Note: the PDK is modified. The flow below ran on ASAP7 with modified .lib files, in which the cells' delays, pin capacitances and power were randomly rescaled. The results are therefore not those of the original ASAP7. The other PDK files (.lef, .gds, wire RC) are unchanged.

$ cat src/rtl/rr_grant_scheduler.sv
// rr_grant_scheduler: round-robin owner of one shared 16-way resource.
// A winner is chosen in IDLE, held in GRANT until it drops its request or
// reaches MAX_HOLD cycles, then the bus idles for one RELEASE cycle before
// the next arbitration. gnt is the decoded, valid-gated form of gnt_idx.

// 4-to-16 one-hot decoder with an enable; output is zero when disabled.
module dec4to16 (
   input  logic [3:0]  sel,
   input  logic        en,
   output logic [15:0] dec
);

   // One-hot decode of sel, forced to zero while en is low.
   always_comb begin
      dec = 16'h0000;
      if (en) begin
         dec[sel] = 1'b1;
      end else begin
         dec = 16'h0000;
      end
   end

endmodule

module rr_grant_scheduler #(
   parameter int MAX_HOLD = 8,
   parameter int CNT_W    = 8
) (
   input  logic        clk,
   input  logic        rst,
   input  logic        en,
   input  logic [15:0] req,
   output logic [15:0] gnt,
   output logic [3:0]  gnt_idx,
   output logic        gnt_valid,
   output logic        timeout
);

   typedef enum logic [1:0] {
      ST_IDLE    = 2'd0,
      ST_GRANT   = 2'd1,
      ST_RELEASE = 2'd2
   } state_t;

   localparam logic [CNT_W-1:0] HOLD_LAST = CNT_W'(MAX_HOLD - 1);
   localparam logic [CNT_W-1:0] CNT_ONE   = CNT_W'(1);

   state_t           state_r;
   state_t           state_nxt_s;
   logic [3:0]       ptr_r;
   logic [3:0]       ptr_nxt_s;
   logic [3:0]       idx_r;
   logic [3:0]       idx_nxt_s;
   logic [CNT_W-1:0] cnt_r;
   logic [CNT_W-1:0] cnt_nxt_s;
   logic             timeout_r;
   logic             timeout_nxt_s;
   logic [3:0]       winner_s;
   logic [3:0]       cand_s;
   logic             found_s;
   logic             owner_req_s;
   logic             hold_done_s;
   logic             gnt_valid_s;

   assign owner_req_s = req[idx_r];
   assign hold_done_s = (cnt_r == HOLD_LAST);

   // Upward search from ptr with wrap; the first set request wins.
   always_comb begin
      winner_s = 4'd0;
      found_s  = 1'b0;
      cand_s   = 4'd0;
      for (int i = 0; i < 16; i++) begin
         cand_s   = ptr_r + 4'(i);
         winner_s = (!found_s && req[cand_s]) ? cand_s : winner_s;
         found_s  = found_s | req[cand_s];
      end
   end

   // FSM state register.
   always_ff @(posedge clk or posedge rst) begin
      if (rst) begin
         state_r <= ST_IDLE;
      end else begin
         state_r <= state_nxt_s;
      end
   end

   // FSM next-state: GRANT ends on request drop or hold limit, RELEASE lasts one cycle.
   always_comb begin
      state_nxt_s = state_r;
      case (state_r)
         ST_IDLE: begin
            if (en && found_s) begin
               state_nxt_s = ST_GRANT;
            end else begin
               state_nxt_s = ST_IDLE;
            end
         end
         ST_GRANT: begin
            if (!owner_req_s || hold_done_s) begin
               state_nxt_s = ST_RELEASE;
            end else begin
               state_nxt_s = ST_GRANT;
            end
         end
         ST_RELEASE: state_nxt_s = ST_IDLE;
         default:    state_nxt_s = ST_IDLE;
      endcase
   end

   // FSM outputs: a grant is live only in GRANT.
   always_comb begin
      gnt_valid_s = 1'b0;
      case (state_r)
         ST_GRANT: gnt_valid_s = 1'b1;
         default:  gnt_valid_s = 1'b0;
      endcase
   end

   // Datapath next values: pointer, grantee index, hold counter, timeout pulse.
   always_comb begin
      ptr_nxt_s     = ptr_r;
      idx_nxt_s     = idx_r;
      cnt_nxt_s     = cnt_r;
      timeout_nxt_s = 1'b0;
      case (state_r)
         ST_IDLE: begin
            if (en && found_s) begin
               ptr_nxt_s = winner_s + 4'd1;
               idx_nxt_s = winner_s;
               cnt_nxt_s = {CNT_W{1'b0}};
            end else begin
               ptr_nxt_s = ptr_r;
            end
         end
         ST_GRANT: begin
            if (!owner_req_s) begin
               timeout_nxt_s = 1'b0;
            end else if (hold_done_s) begin
               timeout_nxt_s = 1'b1;
            end else begin
               cnt_nxt_s = cnt_r + CNT_ONE;
            end
         end
         default: begin
            timeout_nxt_s = 1'b0;
         end
      endcase
   end

   // Datapath registers.
   always_ff @(posedge clk or posedge rst) begin
      if (rst) begin
         ptr_r     <= 4'd0;
         idx_r     <= 4'd0;
         cnt_r     <= {CNT_W{1'b0}};
         timeout_r <= 1'b0;
      end else begin
         ptr_r     <= ptr_nxt_s;
         idx_r     <= idx_nxt_s;
         cnt_r     <= cnt_nxt_s;
         timeout_r <= timeout_nxt_s;
      end
   end

   dec4to16 u_dec (
      .sel (idx_r),
      .en  (gnt_valid_s),
      .dec (gnt)
   );

   assign gnt_idx   = idx_r;
   assign gnt_valid = gnt_valid_s;
   assign timeout   = timeout_r;

endmodule

$ cat config.mk
export PLATFORM = asap7
export DESIGN_NAME = rr_grant_scheduler
export DESIGN_NICKNAME = d
export VERILOG_FILES = /design/src/rtl/rr_grant_scheduler.sv
export SDC_FILE = /design/constraint.sdc
export NUM_CORES = 1
export LEC_CHECK = 0
export BUFFER_PORTS_ARGS = -buffer_cell BUFx4_ASAP7_75t_R
export CORE_ASPECT_RATIO = 1.75
export CORE_MARGIN = 0.5
export CORE_UTILIZATION = 54
export CORNER = TC
export DETAILED_ROUTE_END_ITERATION = 8
export GPL_ROUTABILITY_DRIVEN = 0
export PLACE_DENSITY = 0.76
export SLEW_MARGIN = 15
export SYNTH_ARGS = -nofsm -noshare
export SYNTH_HDL_FRONTEND = slang
export SYNTH_HIERARCHICAL = 1
export SYNTH_MINIMUM_KEEP_SIZE = 0
export SYNTH_SLANG_ARGS = --single-unit
export TC_NLDM_LIB_FILES = /design/modified/asap7sc7p5t_AO_RVT_TT_nldm_211120.lib /design/modified/asap7sc7p5t_INVBUF_RVT_TT_nldm_220122.lib /design/modified/asap7sc7p5t_OA_RVT_TT_nldm_211120.lib /design/modified/asap7sc7p5t_SIMPLE_RVT_TT_nldm_211120.lib /design/modified/asap7sc7p5t_SEQ_RVT_TT_nldm_220123.lib
$ cat constraint.sdc
# times in ps, capacitances in fF
create_clock -name clk -period 830 [get_ports clk]
set_clock_uncertainty 5 [all_clocks]
set_input_delay 83 -clock clk [delete_from_list [all_inputs] [get_ports clk]]
set_output_delay 83 -clock clk [all_outputs]
set_load 2 [all_outputs]
$ cat asap7_excerpts/config.mk
# Some lines of asap7/config.mk
# A value set with ?= is a default, which the design's own settings replace.
export DONT_USE_CELLS          = *x1p*_ASAP7* *xp*_ASAP7*
export DONT_USE_CELLS          += SDF* ICG*
export IO_PLACER_H             ?= M4
export IO_PLACER_V             ?= M5
export MIN_ROUTING_LAYER       ?= M2
export MIN_CLK_ROUTING_LAYER   ?= M4
export MAX_ROUTING_LAYER       ?= M7
$ cat asap7_excerpts/tech.lef
# Some lines of asap7/lef/asap7_tech_1x_201209.lef
LAYER M2
  TYPE ROUTING ;
  DIRECTION HORIZONTAL ;
  WIDTH 0.018 ;
  PITCH 0.045 0.036 ;
END M2
LAYER M3
  TYPE ROUTING ;
  DIRECTION VERTICAL ;
  PITCH 0.036 ;
  WIDTH 0.018 ;
END M3
LAYER M4
  TYPE ROUTING ;
  DIRECTION HORIZONTAL ;
  PITCH 0.048 ;
  WIDTH 0.024 ;
END M4
LAYER M5
  TYPE ROUTING ;
  DIRECTION VERTICAL ;
  PITCH 0.048 ;
  WIDTH 0.024 ;
END M5
LAYER M6
  TYPE ROUTING ;
  DIRECTION HORIZONTAL ;
  PITCH 0.064 ;
  WIDTH 0.032 ;
END M6
LAYER M7
  TYPE ROUTING ;
  DIRECTION VERTICAL ;
  PITCH 0.064 ;
  WIDTH 0.032 ;
  TYPE ROUTING ;
  DIRECTION VERTICAL ;
END M7
# Some lines of asap7/lef/asap7sc7p5t_28_R_1x_220121a.lef
SITE asap7sc7p5t
  CLASS CORE ;
  SIZE 0.054 BY 0.270 ;
END asap7sc7p5t
$ cat asap7_excerpts/setRC.tcl
# Some lines of asap7/setRC.tcl
# kohm/um and fF/um, for estimates until the routed wires are extracted.
set_layer_rc -layer M2 -resistance 4.62311E-02 -capacitance 1.84542E-01
set_layer_rc -layer M3 -resistance 3.63251E-02 -capacitance 1.53955E-01
set_layer_rc -layer M4 -resistance 2.03083E-02 -capacitance 1.89434E-01
set_layer_rc -layer M5 -resistance 1.93005E-02 -capacitance 1.71593E-01
set_layer_rc -layer M6 -resistance 1.18619E-02 -capacitance 1.76146E-01
set_layer_rc -layer M7 -resistance 1.25311E-02 -capacitance 1.47030E-01
set_wire_rc -signal -resistance 3.23151E-02 -capacitance 1.73323E-01
set_wire_rc -clock -resistance 5.13971E-02 -capacitance 1.44549E-01
$ cat asap7_excerpts/modified/cells.lib
/* Modified .lib (not the original ASAP7 values) */
/* Excerpt of the modified library that the flow read. It holds, for a selection of cell families,
   the type with the most total area after synthesis of run 1. Some cells of the worst setup path
   after synthesis of run 1 are included. Delay tables are given for some arcs of that path, cut to
   the rows and columns near its slews and loads. Where several tables fit an arc's edges, the
   slowest sets its delay; tables that set no delay on this path are left out. The other tables are
   samples, cut to their first index points. Units and nominal conditions, the same in each file,
   are given once. Other cells, attributes and tables are omitted. */
/* /design/modified/asap7sc7p5t_AO_RVT_TT_nldm_211120.lib (modified) */
library (asap7sc7p5t_AO_RVT_TT_nldm_211120) {
  delay_model : table_lookup;
  capacitive_load_unit (1,ff);
  leakage_power_unit : "1pW";
  time_unit : "1ps";
  voltage_unit : "1V";
  nom_voltage : 0.7;
  lu_table_template (delay_template_7x7_x1) {
    variable_1 : input_net_transition;
    variable_2 : total_output_net_capacitance;
  }
  cell (AO21x1_ASAP7_75t_R) {
    area : 0.08748;
    leakage_power () {
      value : 63.0932;
    }
    pin (Y) {
      direction : output;
      function : "(A1 * A2) + (B)";
      max_capacitance : 46.08;
      timing () {
        related_pin : "A2";
        timing_sense : positive_unate;
        timing_type : combinational;
        cell_rise (delay_template_7x7_x1) {
          index_1 ("5, 10");
          index_2 ("0.72, 1.44");
          values ( \
            "24.5335, 29.3534", \
            "26.7606, 31.5707" \
          );
        }
      }
    }
    pin (A1) {
      direction : input;
      capacitance : 0.578266;
    }
    pin (A2) {
      direction : input;
      capacitance : 0.592821;
    }
    pin (B) {
      direction : input;
      capacitance : 0.593566;
    }
  }
}
/* /design/modified/asap7sc7p5t_INVBUF_RVT_TT_nldm_220122.lib (modified) */
library (asap7sc7p5t_INVBUF_RVT_TT_nldm_211120) {
  lu_table_template (delay_template_7x7_x1) {
    variable_1 : input_net_transition;
    variable_2 : total_output_net_capacitance;
  }
  cell (BUFx12f_ASAP7_75t_R) {
    area : 0.26244;
    pin (Y) {
      direction : output;
      function : "A";
      max_capacitance : 368.64;
      timing () {
        related_pin : "A";
        timing_sense : positive_unate;
        timing_type : combinational;
        cell_fall (delay_template_7x7_x1) {
          index_1 ("10, 20, 40");
          index_2 ("5.76, 11.52, 23.04");
          values ( \
            "20.296, 22.9469, 27.3787", \
            "24.2172, 26.8584, 31.2595", \
            "30.8995, 33.6279, 38.1507" \
          );
        }
      }
    }
    pin (A) {
      direction : input;
      capacitance : 2.27259;
    }
  }
  cell (BUFx2_ASAP7_75t_R) {
    area : 0.0729;
    leakage_power () {
      value : 102.319;
    }
    pin (Y) {
      direction : output;
      function : "A";
      max_capacitance : 92.16;
    }
    pin (A) {
      direction : input;
      capacitance : 0.518251;
    }
  }
  cell (INVx1_ASAP7_75t_R) {
    area : 0.04374;
    leakage_power () {
      value : 28.6489;
    }
    pin (Y) {
      direction : output;
      function : "!A";
      max_capacitance : 46.08;
      timing () {
        related_pin : "A";
        timing_sense : negative_unate;
        timing_type : combinational;
        cell_rise (delay_template_7x7_x1) {
          index_1 ("5, 10");
          index_2 ("0.72, 1.44");
          values ( \
            "6.42365, 9.15236", \
            "8.0904, 10.8028" \
          );
        }
      }
    }
    pin (A) {
      direction : input;
      capacitance : 0.570334;
    }
  }
}
/* /design/modified/asap7sc7p5t_OA_RVT_TT_nldm_211120.lib (modified) */
library (asap7sc7p5t_OA_RVT_TT_nldm_211120) {
  lu_table_template (delay_template_7x7_x1) {
    variable_1 : input_net_transition;
    variable_2 : total_output_net_capacitance;
  }
  power_lut_template (power_template_7x7_x1) {
    variable_1 : input_transition_time;
    variable_2 : total_output_net_capacitance;
  }
  cell (OA211x2_ASAP7_75t_R) {
    area : 0.11664;
    leakage_power () {
      value : 95.0676;
    }
    pin (Y) {
      direction : output;
      function : "(A1 * B * C) + (A2 * B * C)";
      max_capacitance : 92.16;
      timing () {
        related_pin : "C";
        timing_sense : positive_unate;
        timing_type : combinational;
        when : "(A1 * A2 * B)";
        cell_fall (delay_template_7x7_x1) {
          index_1 ("20, 40");
          index_2 ("2.88, 5.76, 11.52");
          values ( \
            "42.9456, 48.9071, 58.9343", \
            "50.0732, 56.0712, 66.1114" \
          );
        }
      }
      internal_power () {
        related_pin : "C";
        when : "(!A1 * A2 * B)";
        rise_power (power_template_7x7_x1) {
          index_1 ("5, 10");
          index_2 ("1.44, 2.88");
          values ( \
            "0.114944, 0.11872", \
            "0.11374, 0.117601" \
          );
        }
      }
    }
    pin (A1) {
      direction : input;
      capacitance : 0.463687;
    }
    pin (A2) {
      direction : input;
      capacitance : 0.491063;
    }
    pin (B) {
      direction : input;
      capacitance : 0.374121;
    }
    pin (C) {
      direction : input;
      capacitance : 0.384231;
    }
  }
}
/* /design/modified/asap7sc7p5t_SIMPLE_RVT_TT_nldm_211120.lib (modified) */
library (asap7sc7p5t_SIMPLE_RVT_TT_nldm_211120) {
  lu_table_template (delay_template_7x7_x1) {
    variable_1 : input_net_transition;
    variable_2 : total_output_net_capacitance;
  }
  power_lut_template (power_template_7x7_x1) {
    variable_1 : input_transition_time;
    variable_2 : total_output_net_capacitance;
  }
  cell (AND3x1_ASAP7_75t_R) {
    area : 0.08748;
    leakage_power () {
      value : 85.646;
    }
    pin (Y) {
      direction : output;
      function : "(A * B * C)";
      max_capacitance : 46.08;
    }
    pin (A) {
      direction : input;
      capacitance : 0.613345;
    }
    pin (B) {
      direction : input;
      capacitance : 0.575136;
    }
    pin (C) {
      direction : input;
      capacitance : 0.574382;
    }
  }
  cell (AND3x2_ASAP7_75t_R) {
    area : 0.10206;
    pin (Y) {
      direction : output;
      function : "(A * B * C)";
      max_capacitance : 92.16;
      timing () {
        related_pin : "C";
        timing_sense : positive_unate;
        timing_type : combinational;
        cell_fall (delay_template_7x7_x1) {
          index_1 ("10, 20");
          index_2 ("1.44, 2.88, 5.76");
          values ( \
            "16.3705, 18.8579, 23.188", \
            "19.5129, 21.9915, 26.3562" \
          );
        }
      }
    }
    pin (A) {
      direction : input;
      capacitance : 0.614076;
    }
    pin (B) {
      direction : input;
      capacitance : 0.572837;
    }
    pin (C) {
      direction : input;
      capacitance : 0.607479;
    }
  }
  cell (NAND2x1_ASAP7_75t_R) {
    area : 0.08748;
    leakage_power () {
      value : 63.8648;
    }
    pin (Y) {
      direction : output;
      function : "(!A) + (!B)";
      max_capacitance : 46.08;
      timing () {
        related_pin : "A";
        timing_sense : negative_unate;
        timing_type : combinational;
        cell_rise (delay_template_7x7_x1) {
          index_1 ("5, 10");
          index_2 ("0.72, 1.44");
          values ( \
            "9.33939, 12.0072", \
            "10.8833, 13.6386" \
          );
        }
      }
      internal_power () {
        related_pin : "B";
        rise_power (power_template_7x7_x1) {
          index_1 ("5, 10");
          index_2 ("0.72, 1.44");
          values ( \
            "0.12991, 0.135077", \
            "0.124799, 0.128848" \
          );
        }
      }
    }
    pin (A) {
      direction : input;
      capacitance : 1.28724;
    }
    pin (B) {
      direction : input;
      capacitance : 1.28743;
    }
  }
  cell (NOR2x1_ASAP7_75t_R) {
    area : 0.08748;
    leakage_power () {
      value : 42.6727;
    }
    pin (Y) {
      direction : output;
      function : "(!A * !B)";
      max_capacitance : 46.08;
      timing () {
        related_pin : "A";
        timing_sense : negative_unate;
        timing_type : combinational;
        cell_rise (delay_template_7x7_x1) {
          index_1 ("5, 10");
          index_2 ("0.72, 1.44");
          values ( \
            "9.02126, 11.7484", \
            "10.4828, 13.2314" \
          );
        }
      }
    }
    pin (A) {
      direction : input;
      capacitance : 1.33181;
    }
    pin (B) {
      direction : input;
      capacitance : 1.35285;
    }
  }
  cell (OR3x1_ASAP7_75t_R) {
    area : 0.08748;
    leakage_power () {
      value : 47.4175;
    }
    pin (Y) {
      direction : output;
      function : "(A) + (B) + (C)";
      max_capacitance : 46.08;
      timing () {
        related_pin : "A";
        timing_sense : positive_unate;
        timing_type : combinational;
        cell_fall (delay_template_7x7_x1) {
          index_1 ("10, 20");
          index_2 ("1.44, 2.88");
          values ( \
            "37.6728, 45.0149", \
            "41.2212, 48.5543" \
          );
        }
      }
    }
    pin (A) {
      direction : input;
      capacitance : 0.556018;
    }
    pin (B) {
      direction : input;
      capacitance : 0.519878;
    }
    pin (C) {
      direction : input;
      capacitance : 0.520147;
    }
  }
  cell (TIEHIx1_ASAP7_75t_R) {
    area : 0.04374;
    leakage_power () {
      value : 0.876833;
    }
    pin (H) {
      direction : output;
      function : "1";
    }
  }
  cell (XNOR2x2_ASAP7_75t_R) {
    area : 0.16038;
    leakage_power () {
      value : 210.518;
    }
    pin (Y) {
      direction : output;
      function : "(A * B) + (!A * !B)";
      max_capacitance : 92.16;
    }
    pin (A) {
      direction : input;
      capacitance : 1.01156;
    }
    pin (B) {
      direction : input;
      capacitance : 0.977962;
    }
  }
  cell (XOR2x2_ASAP7_75t_R) {
    area : 0.16038;
    pin (Y) {
      direction : output;
      function : "(A * !B) + (!A * B)";
      max_capacitance : 92.16;
      timing () {
        related_pin : "A";
        timing_sense : negative_unate;
        timing_type : combinational;
        when : "B";
        cell_rise (delay_template_7x7_x1) {
          index_1 ("10, 20");
          index_2 ("1.44, 2.88");
          values ( \
            "27.7144, 30.8345", \
            "30.3844, 33.4711" \
          );
        }
      }
    }
    pin (A) {
      direction : input;
      capacitance : 0.95767;
    }
    pin (B) {
      direction : input;
      capacitance : 1.01091;
    }
  }
}
/* /design/modified/asap7sc7p5t_SEQ_RVT_TT_nldm_220123.lib (modified) */
library (asap7sc7p5t_SEQ_RVT_TT_nldm_220123) {
  lu_table_template (delay_template_7x7) {
    variable_1 : input_net_transition;
    variable_2 : total_output_net_capacitance;
  }
  power_lut_template (passive_power_template_7x1) {
    variable_1 : input_transition_time;
  }
  cell (DFFASRHQNx1_ASAP7_75t_R) {
    area : 0.37908;
    leakage_power () {
      value : 144.278;
    }
    pin (QN) {
      direction : output;
      function : "IQN";
      max_capacitance : 46.08;
      timing () {
        related_pin : "CLK";
        timing_sense : non_unate;
        timing_type : rising_edge;
        cell_fall (delay_template_7x7) {
          index_1 ("5, 10");
          index_2 ("0.72, 1.44, 2.88");
          values ( \
            "53.8858, 59.877, 69.2326", \
            "55.6486, 61.6536, 71.0138" \
          );
        }
      }
    }
    pin (CLK) {
      direction : input;
      capacitance : 0.536963;
      internal_power () {
        when : "(!D * !RESETN * !SETN * !QN)";
        rise_power (passive_power_template_7x1) {
          index_1 ("5, 10, 20");
          values ( \
            "0.19492, 0.192799, 0.189236" \
          );
        }
      }
    }
    pin (D) {
      direction : input;
      capacitance : 0.651548;
    }
    pin (RESETN) {
      direction : input;
      capacitance : 0.858156;
    }
    pin (SETN) {
      direction : input;
      capacitance : 1.25216;
    }
    ff (IQN,IQNN) {
      clear : "!SETN";
      clocked_on : "CLK";
      next_state : "!D";
      preset : "!RESETN";
    }
  }
}
Results with the modified .lib:
# Use of the excerpt's cells after synthesis of run 1
# cell count area_um2
set synth_cell_usage {}
lappend synth_cell_usage {DFFASRHQNx1 19 7.203}
lappend synth_cell_usage {OA211x2 53 6.182}
lappend synth_cell_usage {NAND2x1 48 4.199}
lappend synth_cell_usage {OR3x1 40 3.499}
lappend synth_cell_usage {AND3x1 32 2.799}
lappend synth_cell_usage {XNOR2x2 11 1.764}
lappend synth_cell_usage {AO21x1 17 1.487}
lappend synth_cell_usage {INVx1 33 1.443}
lappend synth_cell_usage {XOR2x2 6 0.962}
lappend synth_cell_usage {BUFx2 12 0.875}
lappend synth_cell_usage {NOR2x1 9 0.787}
lappend synth_cell_usage {BUFx12f 2 0.525}
lappend synth_cell_usage {AND3x2 1 0.102}
lappend synth_cell_usage {TIEHIx1 1 0.044}
lappend synth_cell_usage {{types not in the excerpt (30)} 178 20.631}
lappend synth_cell_usage {total 462 52.503}

# Worst setup path after synthesis of run 1, arc by arc
# Ideal clock, no wire load.
dict set report synth_launch {
  kind {reg2reg}
  launch_clock_arrival_ps 0.0
}
# cell arc edge_in_out input_slew_ps fanout load_fF cell_delay_ps
set synth_path_arcs {}
lappend synth_path_arcs {DFFASRHQNx1 {CLK -> QN} {rise -> fall} 0.0 1 2.27 63.5}
lappend synth_path_arcs {BUFx12f {A -> Y} {fall -> fall} 34.8 9 10.41 31.3}
lappend synth_path_arcs {BUFx12f {A -> Y} {fall -> fall} 13.8 10 7.62 22.6}
lappend synth_path_arcs {OR3x1 {B -> Y} {fall -> fall} 11.0 3 2.74 46.8}
lappend synth_path_arcs {AND2x4 {B -> Y} {fall -> fall} 31.8 9 4.89 24.7}
lappend synth_path_arcs {OR3x1 {A -> Y} {fall -> fall} 11.3 2 1.81 40.0}
lappend synth_path_arcs {AO21x2 {A1 -> Y} {fall -> fall} 23.8 3 2.21 46.8}
lappend synth_path_arcs {OA211x2 {C -> Y} {fall -> fall} 20.5 6 3.14 43.7}
lappend synth_path_arcs {AND3x2 {C -> Y} {fall -> fall} 19.9 5 2.72 21.7}
lappend synth_path_arcs {AND3x1 {B -> Y} {fall -> fall} 11.4 2 0.97 14.9}
lappend synth_path_arcs {AO221x1 {A2 -> Y} {fall -> fall} 8.6 1 0.52 42.9}
lappend synth_path_arcs {OR3x1 {C -> Y} {fall -> fall} 15.9 1 0.61 36.9}
lappend synth_path_arcs {BUFx3 {A -> Y} {fall -> fall} 13.9 6 4.95 27.7}
lappend synth_path_arcs {XOR2x2 {A -> Y} {fall -> rise} 17.7 1 0.59 27.9}
lappend synth_path_arcs {AO21x1 {A2 -> Y} {rise -> rise} 7.5 1 0.65 25.2}
dict set report synth_path_end {
  arrival_ps 516.7
  required_time_ps 799.5
  setup_slack_ps 282.8
}

Results with the modified .lib:
==> results.sh, run 1 <==
export IMPL_run_status="completed"
export IMPL_first_iter_violations=103
export IMPL_clock_fmax_mhz=1510
export IMPL_total_number_of_nets_in_the_final_design=519
export IMPL_worstSetupStartpointType="register"
export IMPL_ff2ff_path_depth=11
export IMPL_dp_final_hpwl_um=1170
export IMPL_tns_ps=0
export IMPL_yosys_most_used_dff="DFFASRHQNx1"
export IMPL_critical_path_required_ps=869
export IMPL_cp_data_arrival_time_ps=700
export IMPL_hold_viol=0
export IMPL_post_cts_hold_buffer_count=0
export IMPL_m3WireLength_um=834
export IMPL_postSynth_asyncResetShare_pct=100
export IMPL_cts_resized=0
export IMPL_critical_path_top_delay_family="simple AND/OR/NAND/NOR gates"
export IMPL_postSynthAreaPerCell_um2=0.114
export IMPL_postCtsSetupBuffers=0
export IMPL_grt_pass1_wl_um=2120
export IMPL_coreArea_um2=95.9
export IMPL_critPathMaxFanout=21
export IMPL_dieWidth_um=8.45
export IMPL_final_min_period_over_clock_period_pct=79.6
export IMPL_synth_cell_types=44
export IMPL_syn2layout_area_growth_pct=10.3
export IMPL_r2r_startpoint="ptr_r[2]"
export IMPL_floorplan_rows=48
export IMPL_synth_top_cells_by_count="OA211x2 (53), NAND2x1 (48), OR3x1 (40), INVx1 (33), AND3x1 (32)"
export IMPL_postRouteWirelength_um=1400
export IMPL_worst_pin_slew_ps=188
export IMPL_synth_yosys_seq_area_share_pct=13.7
export IMPL_top_cell_type_s_share_of_synthesized_area_pct=13.7
export IMPL_cts_sinks=19
export IMPL_synth_cells=462
export IMPL_cp_num_buf_inv=1
export IMPL_syn_area_um2=52.5
export IMPL_crit_chain="INVx1 > AND2x2 > AO221x1 > OR3x1 > AND5x1 > AND4x1 > AO221x1 > OA22x2 > OR3x1 > XOR2x2 > AO21x1"
export IMPL_finalSetupViolCount=0
export IMPL_timing_critical_path_slowest_cell_delay_ps=143
export IMPL_final_max_slew_viol_count=0
export IMPL_io_pin_count=41
export IMPL_yosysMostFrequentCell="OA211x2"
export IMPL_post_route_drc_count=0
export IMPL_regToRegEndpoint="ptr_r[1]"
export IMPL_hold_class="primary input to async pin"
export IMPL_viasPerCell=8.21
export IMPL_multi_input_area_um2=40.5
export IMPL_r2r_slack_ps=169
export IMPL_timing_final_crit_period_ps=661
export IMPL_rsz_0062_raised_after_global_routing="no"
export IMPL_floorplan_initialDensity_pct=54.8
export IMPL_fp_dieH_um=14.0
export IMPL_timing_max_cap_violations=0
export IMPL_grt_resource_usage_total_pct=14.6
export IMPL_ff_latch_area_um2=7.20
export IMPL_num_vias=4885
export IMPL_clkSlewWorstSetupHoldPaths_ps=26
export IMPL_synthesis_yosys_warnings=33
export IMPL_die_area_um2=119
export IMPL_synth_seq_cells=19
export IMPL_detailedRoute_firstPassIterationCount=4
export IMPL_yosys_top_cells_area="DFFASRHQNx1 (14%), OA211x2 (12%), NAND2x1 (8.0%)"
export IMPL_post_synth_top_area_cell="DFFASRHQNx1"
export IMPL_drive_above_1_share_pct=38.7
export IMPL_grt_start_max_net_pins=73
export IMPL_clk_insertion_delay_late_ps=60
export IMPL_cts_root_buffer_cell="BUFx4"
export IMPL_detail_route_wirelength_m2_um=382
export IMPL_post_drt_antenna_nets=0
export IMPL_tritoncts_num_buffers=3
export IMPL_slew_headroom_pct=41.1
export IMPL_global_route_overflow_total=0
export IMPL_routed_wire_length_per_instance_um=2.36
export IMPL_route_m4_wl_um=91
export IMPL_cts_htree_levels=1
export IMPL_worstSetupEndpointType="register"
export IMPL_ctsLongestPathBuffers=2
export IMPL_antenna_cells=0
export IMPL_worstSetupPathType="register to register"
export IMPL_cts_tree="done"
export IMPL_first_global_vias=4513
export IMPL_route_top_layer_used="M5"
export IMPL_buffers_on_ports=40
export IMPL_fillerInstances=542
export IMPL_timing_critical_path_slowest_stage_cell="DFFASRHQNx1"
layout by cell type (no fill, tap or decap), types with 7 or more instances in the layout:
cell | Yosys | layout
AO21x1 | 17 | 17
OR4x1 | 13 | 13
INVx1 | 33 | 33
AND5x1 | 18 | 18
OA21x2 | 16 | 16
OAI21x1 | 13 | 13
OA211x2 | 53 | 53
OR3x1 | 40 | 40
AND2x2 | 29 | 29
NOR2x1 | 9 | 9
OA33x2 | 7 | 7
NAND2x1 | 48 | 48
XNOR2x2 | 11 | 11
DFFASRHQNx1 | 19 | 19
AOI21x1 | 10 | 10
TIEHIx1 | 1 | 19
AND3x1 | 32 | 32
BUFx4 | 0 | 44
how the worst max path moves through the flow:
| stage | cells after the start | to | slack (ps) | from |
|---|---|---|---|---|
| after global placement | 11 | ptr_r[1] | 187 | ptr_r[2] |
| after floorplan | 14 | ptr_r[1] | 283 | ptr_r[1] |
| after global routing | 11 | ptr_r[1] | 156 | ptr_r[2] |
| after CTS | 11 | ptr_r[1] | 180 | ptr_r[2] |
| final | 11 | ptr_r[1] | 169 | ptr_r[2] |
| after detailed placement | 11 | ptr_r[1] | 176 | ptr_r[2] |
registers in the layout (all words and copies together), names as in the netlist:
signal,count
cnt_r,8
gnt_idx,4
ptr_r,4
state_r,2
timeout,1
worst reg2reg max path, stage by stage (launching register included):
cell	delay [ps]
DFFASRHQNx1	143
INVx1	60
AND2x2	32
AO221x1	55
OR3x1	60
AND5x1	38
AND4x1	41
AO221x1	63
OA22x2	28
OR3x1	58
XOR2x2	38
AO21x1	26
cells by family (layout without fill, tap and decap cells):
group / after synthesis / in the layout / share of synthesized area [%]
buffers and inverters: 66 / 85 / 9.14
and+or+nand+nor: 214 / 214 / 38.7
DFF: 19 / 19 / 13.7
other: 1 / 19 / 0.0833
AOI/OAI and AO/OA: 145 / 145 / 33.2
xor gates and xnor gates: 17 / 17 / 5.19
area by class of cell:
class,count,share of cell area [%]
multi-input combinational,376,69.9
sequential,19,12.4
timing repair buffer,44,7.76
tap,96,4.84
inverter,37,2.95
tie,19,1.44
clock buffer,4,0.705
metrics by stage:
step	utilization, %	setup slack, ps	instances	instance area, µm²	hold slack [ps]
after global routing	60.4	156	595	57.9	66.1
after CTS	60.4	180	595	57.9	64.7
after detailed placement	60.0	176	591	57.5	68.2
final	60.4	169	595	57.9	63.8
after floorplan	-	283	480	53.3	64.2
after global placement	60.0	187	591	57.5	66.3
layer usage:
metal | track usage, % | vias up
M7 | 0 | -
M6 | 0 | 0
M5 | 6.87 | 0
M4 | 1.30 | 86
M3 | 36.6 | 365
M2 | 24.1 | 2625
M1 | - | 1809
Power of run 1 is left out: the tool's default activity adds up to more than one toggle a clock period on the data nets, which glitch-free logic cannot reach.
==> run 2: changes to the inputs <==
--- a/config.mk
+++ b/config.mk
@@ -5,6 +5,7 @@
 export SDC_FILE = /design/constraint.sdc
 export NUM_CORES = 1
 export LEC_CHECK = 0
+export ABC_AREA = 1
 export BUFFER_PORTS_ARGS = -buffer_cell BUFx4_ASAP7_75t_R
 export CORE_ASPECT_RATIO = 1.75
 export CORE_MARGIN = 0.5
==> constraint.sdc (replaced) <==
# times in ps, capacitances in fF
create_clock -name clk -period 650 [get_ports clk]
set_clock_uncertainty 5 [all_clocks]
set_input_delay 65 -clock clk [delete_from_list [all_inputs] [get_ports clk]]
set_output_delay 65 -clock clk [all_outputs]
set_load 2 [all_outputs]
Results with the modified .lib:
==> run 2 against run 1 <==
Against the previous run:
- utilization grew 2.8 points
- global-route usage fell by 1.6 points
- critical path depth up 7
- maximum frequency rose by 6.8%
- non-clock buffer count grew 9
- flip-flop and latch count is the same
- hold slack worse by 18 ps
- sequential share of layout area fell by 0.11 points
- design area up 0.91%
- die area shrank 2.1%
- cell count up 8.7%
==> results.sh, run 2 <==
export IMPL_ff2ff_path_depth=18
export IMPL_synthesis_yosys_warnings=33
export IMPL_post_drt_antenna_nets=0
export IMPL_drive_above_1_share_pct=28.2
export IMPL_postRouteWirelength_um=1190
export IMPL_rsz_0062_raised_after_global_routing="no"
export IMPL_worst_pin_slew_ps=176
export IMPL_yosys_most_used_dff="DFFASRHQNx1"
export IMPL_largest_register="cnt_r"
export IMPL_syn_area_um2=51.3
export IMPL_top_cell_type_s_share_of_synthesized_area_pct=16.6
export IMPL_crit_chain="BUFx6f > NOR2x1 > OAI21x1 > AND3x1 > OAI21x1 > AND2x2 > AND4x2 > AND4x1 > AND4x1 > AND4x2 > AND2x2 > NAND2x1 > OAI21x1 > NAND2x2 > AND2x4 > NAND2x2 > XOR2x1 > AND2x4"
export IMPL_ctsLongestPathBuffers=2
export IMPL_cts_sinks=19
export IMPL_r2r_startpoint="ptr_r[0]"
export IMPL_coreArea_um2=92.5
export IMPL_cts_tree="done"
export IMPL_slew_headroom_pct=44.9
export IMPL_tns_ps=0
export IMPL_first_global_vias=4114
export IMPL_post_synth_top_area_cell="OAI21x1"
export IMPL_clk_insertion_delay_late_ps=59
export IMPL_io_pin_count=41
export IMPL_synth_cells=498
export IMPL_routed_wire_length_per_instance_um=1.84
export IMPL_finalSetupViolCount=0
export IMPL_timing_critical_path_slowest_stage_cell="DFFASRHQNx1"
export IMPL_synth_seq_cells=19
export IMPL_timing_critical_path_slowest_cell_delay_ps=100
export IMPL_synth_top_cells_by_count="OAI21x1 (73), INVx1 (71), NOR2x1 (60), NAND2x1 (52), AND2x2 (47)"
export IMPL_mostFrequentLayoutCells="OAI21x1 (73), INVx1 (71), NOR2x1 (60)"
export IMPL_first_iter_violations=52
export IMPL_dp_final_hpwl_um=1060
export IMPL_fp_dieH_um=13.9
export IMPL_worstSetupEndpointType="register"
export IMPL_yosys_top_cells_area="OAI21x1 (17%), DFFASRHQNx1 (14%), NOR2x1 (10%)"
export IMPL_antenna_cells=0
export IMPL_yosysMostFrequentCell="OAI21x1"
export IMPL_timing_max_cap_violations=0
export IMPL_post_route_drc_count=0
export IMPL_grt_start_max_net_pins=29
export IMPL_grt_resource_usage_total_pct=13.0
export IMPL_global_route_overflow_total=0
export IMPL_hold_viol=0
export IMPL_hold_class="primary input to async pin"
export IMPL_dieWidth_um=8.37
export IMPL_clkSlewWorstSetupHoldPaths_ps=24
export IMPL_grt_pass1_wl_um=1880
export IMPL_clock_fmax_mhz=1620
export IMPL_regToRegEndpoint="cnt_r[7]"
export IMPL_synth_cell_types=37
export IMPL_final_max_slew_viol_count=0
export IMPL_final_min_period_over_clock_period_pct=95.2
export IMPL_crit_top_cell="OAI21x1"
export IMPL_synth_yosys_seq_area_share_pct=14.0
export IMPL_layout_commonest_cell="OAI21x1"
export IMPL_floorplan_rows=47
export IMPL_tritoncts_num_buffers=3
export IMPL_buffers_on_ports=40
export IMPL_syn2layout_area_growth_pct=13.9
export IMPL_num_vias=4286
export IMPL_die_area_um2=116
export IMPL_viasPerCell=6.62
export IMPL_worstSetupStartpointType="register"
export IMPL_worstSetupPathType="register to register"
export IMPL_post_cts_hold_buffer_count=0
export IMPL_max_ffs_per_register=8
export IMPL_postSynthAreaPerCell_um2=0.103
export IMPL_r2r_slack_ps=31
export IMPL_postSynth_asyncResetShare_pct=100
export IMPL_postCtsSetupBuffers=0
export IMPL_cts_htree_levels=1
export IMPL_cts_root_buffer_cell="BUFx4"
export IMPL_final_hold_slack_ps=46.2
export IMPL_run_status="completed"
export IMPL_floorplan_initialDensity_pct=55.5
export IMPL_total_number_of_nets_in_the_final_design=573
export IMPL_timing_final_crit_period_ps=619
export IMPL_cp_data_arrival_time_ps=656
export IMPL_cts_resized=0
export IMPL_critPathMaxFanout=28
export IMPL_critical_path_required_ps=688
export IMPL_detailedRoute_firstPassIterationCount=4
-- run 2: cell types whose count changed after synthesis, sizes merged, moves of 7 or more --
cell / previous run / this run
OA33: 7 / 0
OR3: 40 / 12
AND5: 18 / 1
OR4: 13 / 0
INV: 37 / 80
XOR2: 6 / 13
NOR2: 10 / 60
AND2: 30 / 49
XNOR2: 11 / 1
BUF: 29 / 20
AND3: 33 / 45
OAI21: 13 / 73
OA211: 53 / 5
-- run 2: worst max path at each step --
stage | startpoint | to | slack [ps]
global route | ptr_r[1] | cnt_r[7] | 11
detailed placement | ptr_r[1] | cnt_r[7] | 42
floorplan | ptr_r[1] | cnt_r[7] | 52
global placement | ptr_r[1] | cnt_r[7] | 52
CTS | ptr_r[1] | cnt_r[7] | 37
finish | ptr_r[0] | cnt_r[7] | 31
-- run 2: kinds of logic after synthesis --
family                    Yosys count  share of synthesized area, %
AOI/OAI and AO/OA                 120                          26.2
and+or+nand+nor                   244                          43.9
buffers and inverters             100                          11.4
other                               1                        0.0853
DFF                                19                          14.0
xor gates and xnor gates           14                          4.40
-- run 2: per-stage QoR --
| step | area, µm² | cells | utilization, % | setup slack, ps |
|---|---|---|---|---|
| 6_report | 58.4 | 647 | 63.2 | 31.4 |
| 5_1_grt | 58.4 | 647 | 63.2 | 10.6 |
| 4_1_cts | 58.4 | 647 | 63.2 | 36.9 |
| 3_5_place_dp | 58.0 | 643 | 62.7 | 41.8 |
| 3_3_place_gp | 58.0 | 643 | 62.7 | 51.9 |
| 2_1_floorplan | 52.1 | 516 | - | 52.3 |
-- run 2: routing by layer --
layer,up-vias,global-route usage [%],wire [µm]
M5,0,5.31,68
M6,0,0,0
M2,2294,21.1,326
M4,55,1.24,63
M7,-,0,0
M1,1707,-,-
M3,230,33.5,730
-- run 2: cell type report --
| cell class | instances | area, µm² |
|---|---|---|
| fillers | 524 | 34.1 |
| multi-input cells | 378 | 38.2 |
| tie cells | 19 | 0.831 |
| clock buffers | 4 | 0.408 |
| flip-flops and latches | 19 | 7.20 |
| repair buffers | 53 | 5.34 |
| well taps | 94 | 2.74 |
| inverters | 80 | 3.67 |
-- run 2: worst max-delay path: cells and delay by family (launching register included) --
family	cells	cell delay [ps]
buffers and inverters	1	56
XOR/XNOR	1	19
AND/OR/NAND/NOR	13	329
AO/OA/AOI/OAI	3	77
flip-flops	1	100
Power of run 2 is left out for the same reason.
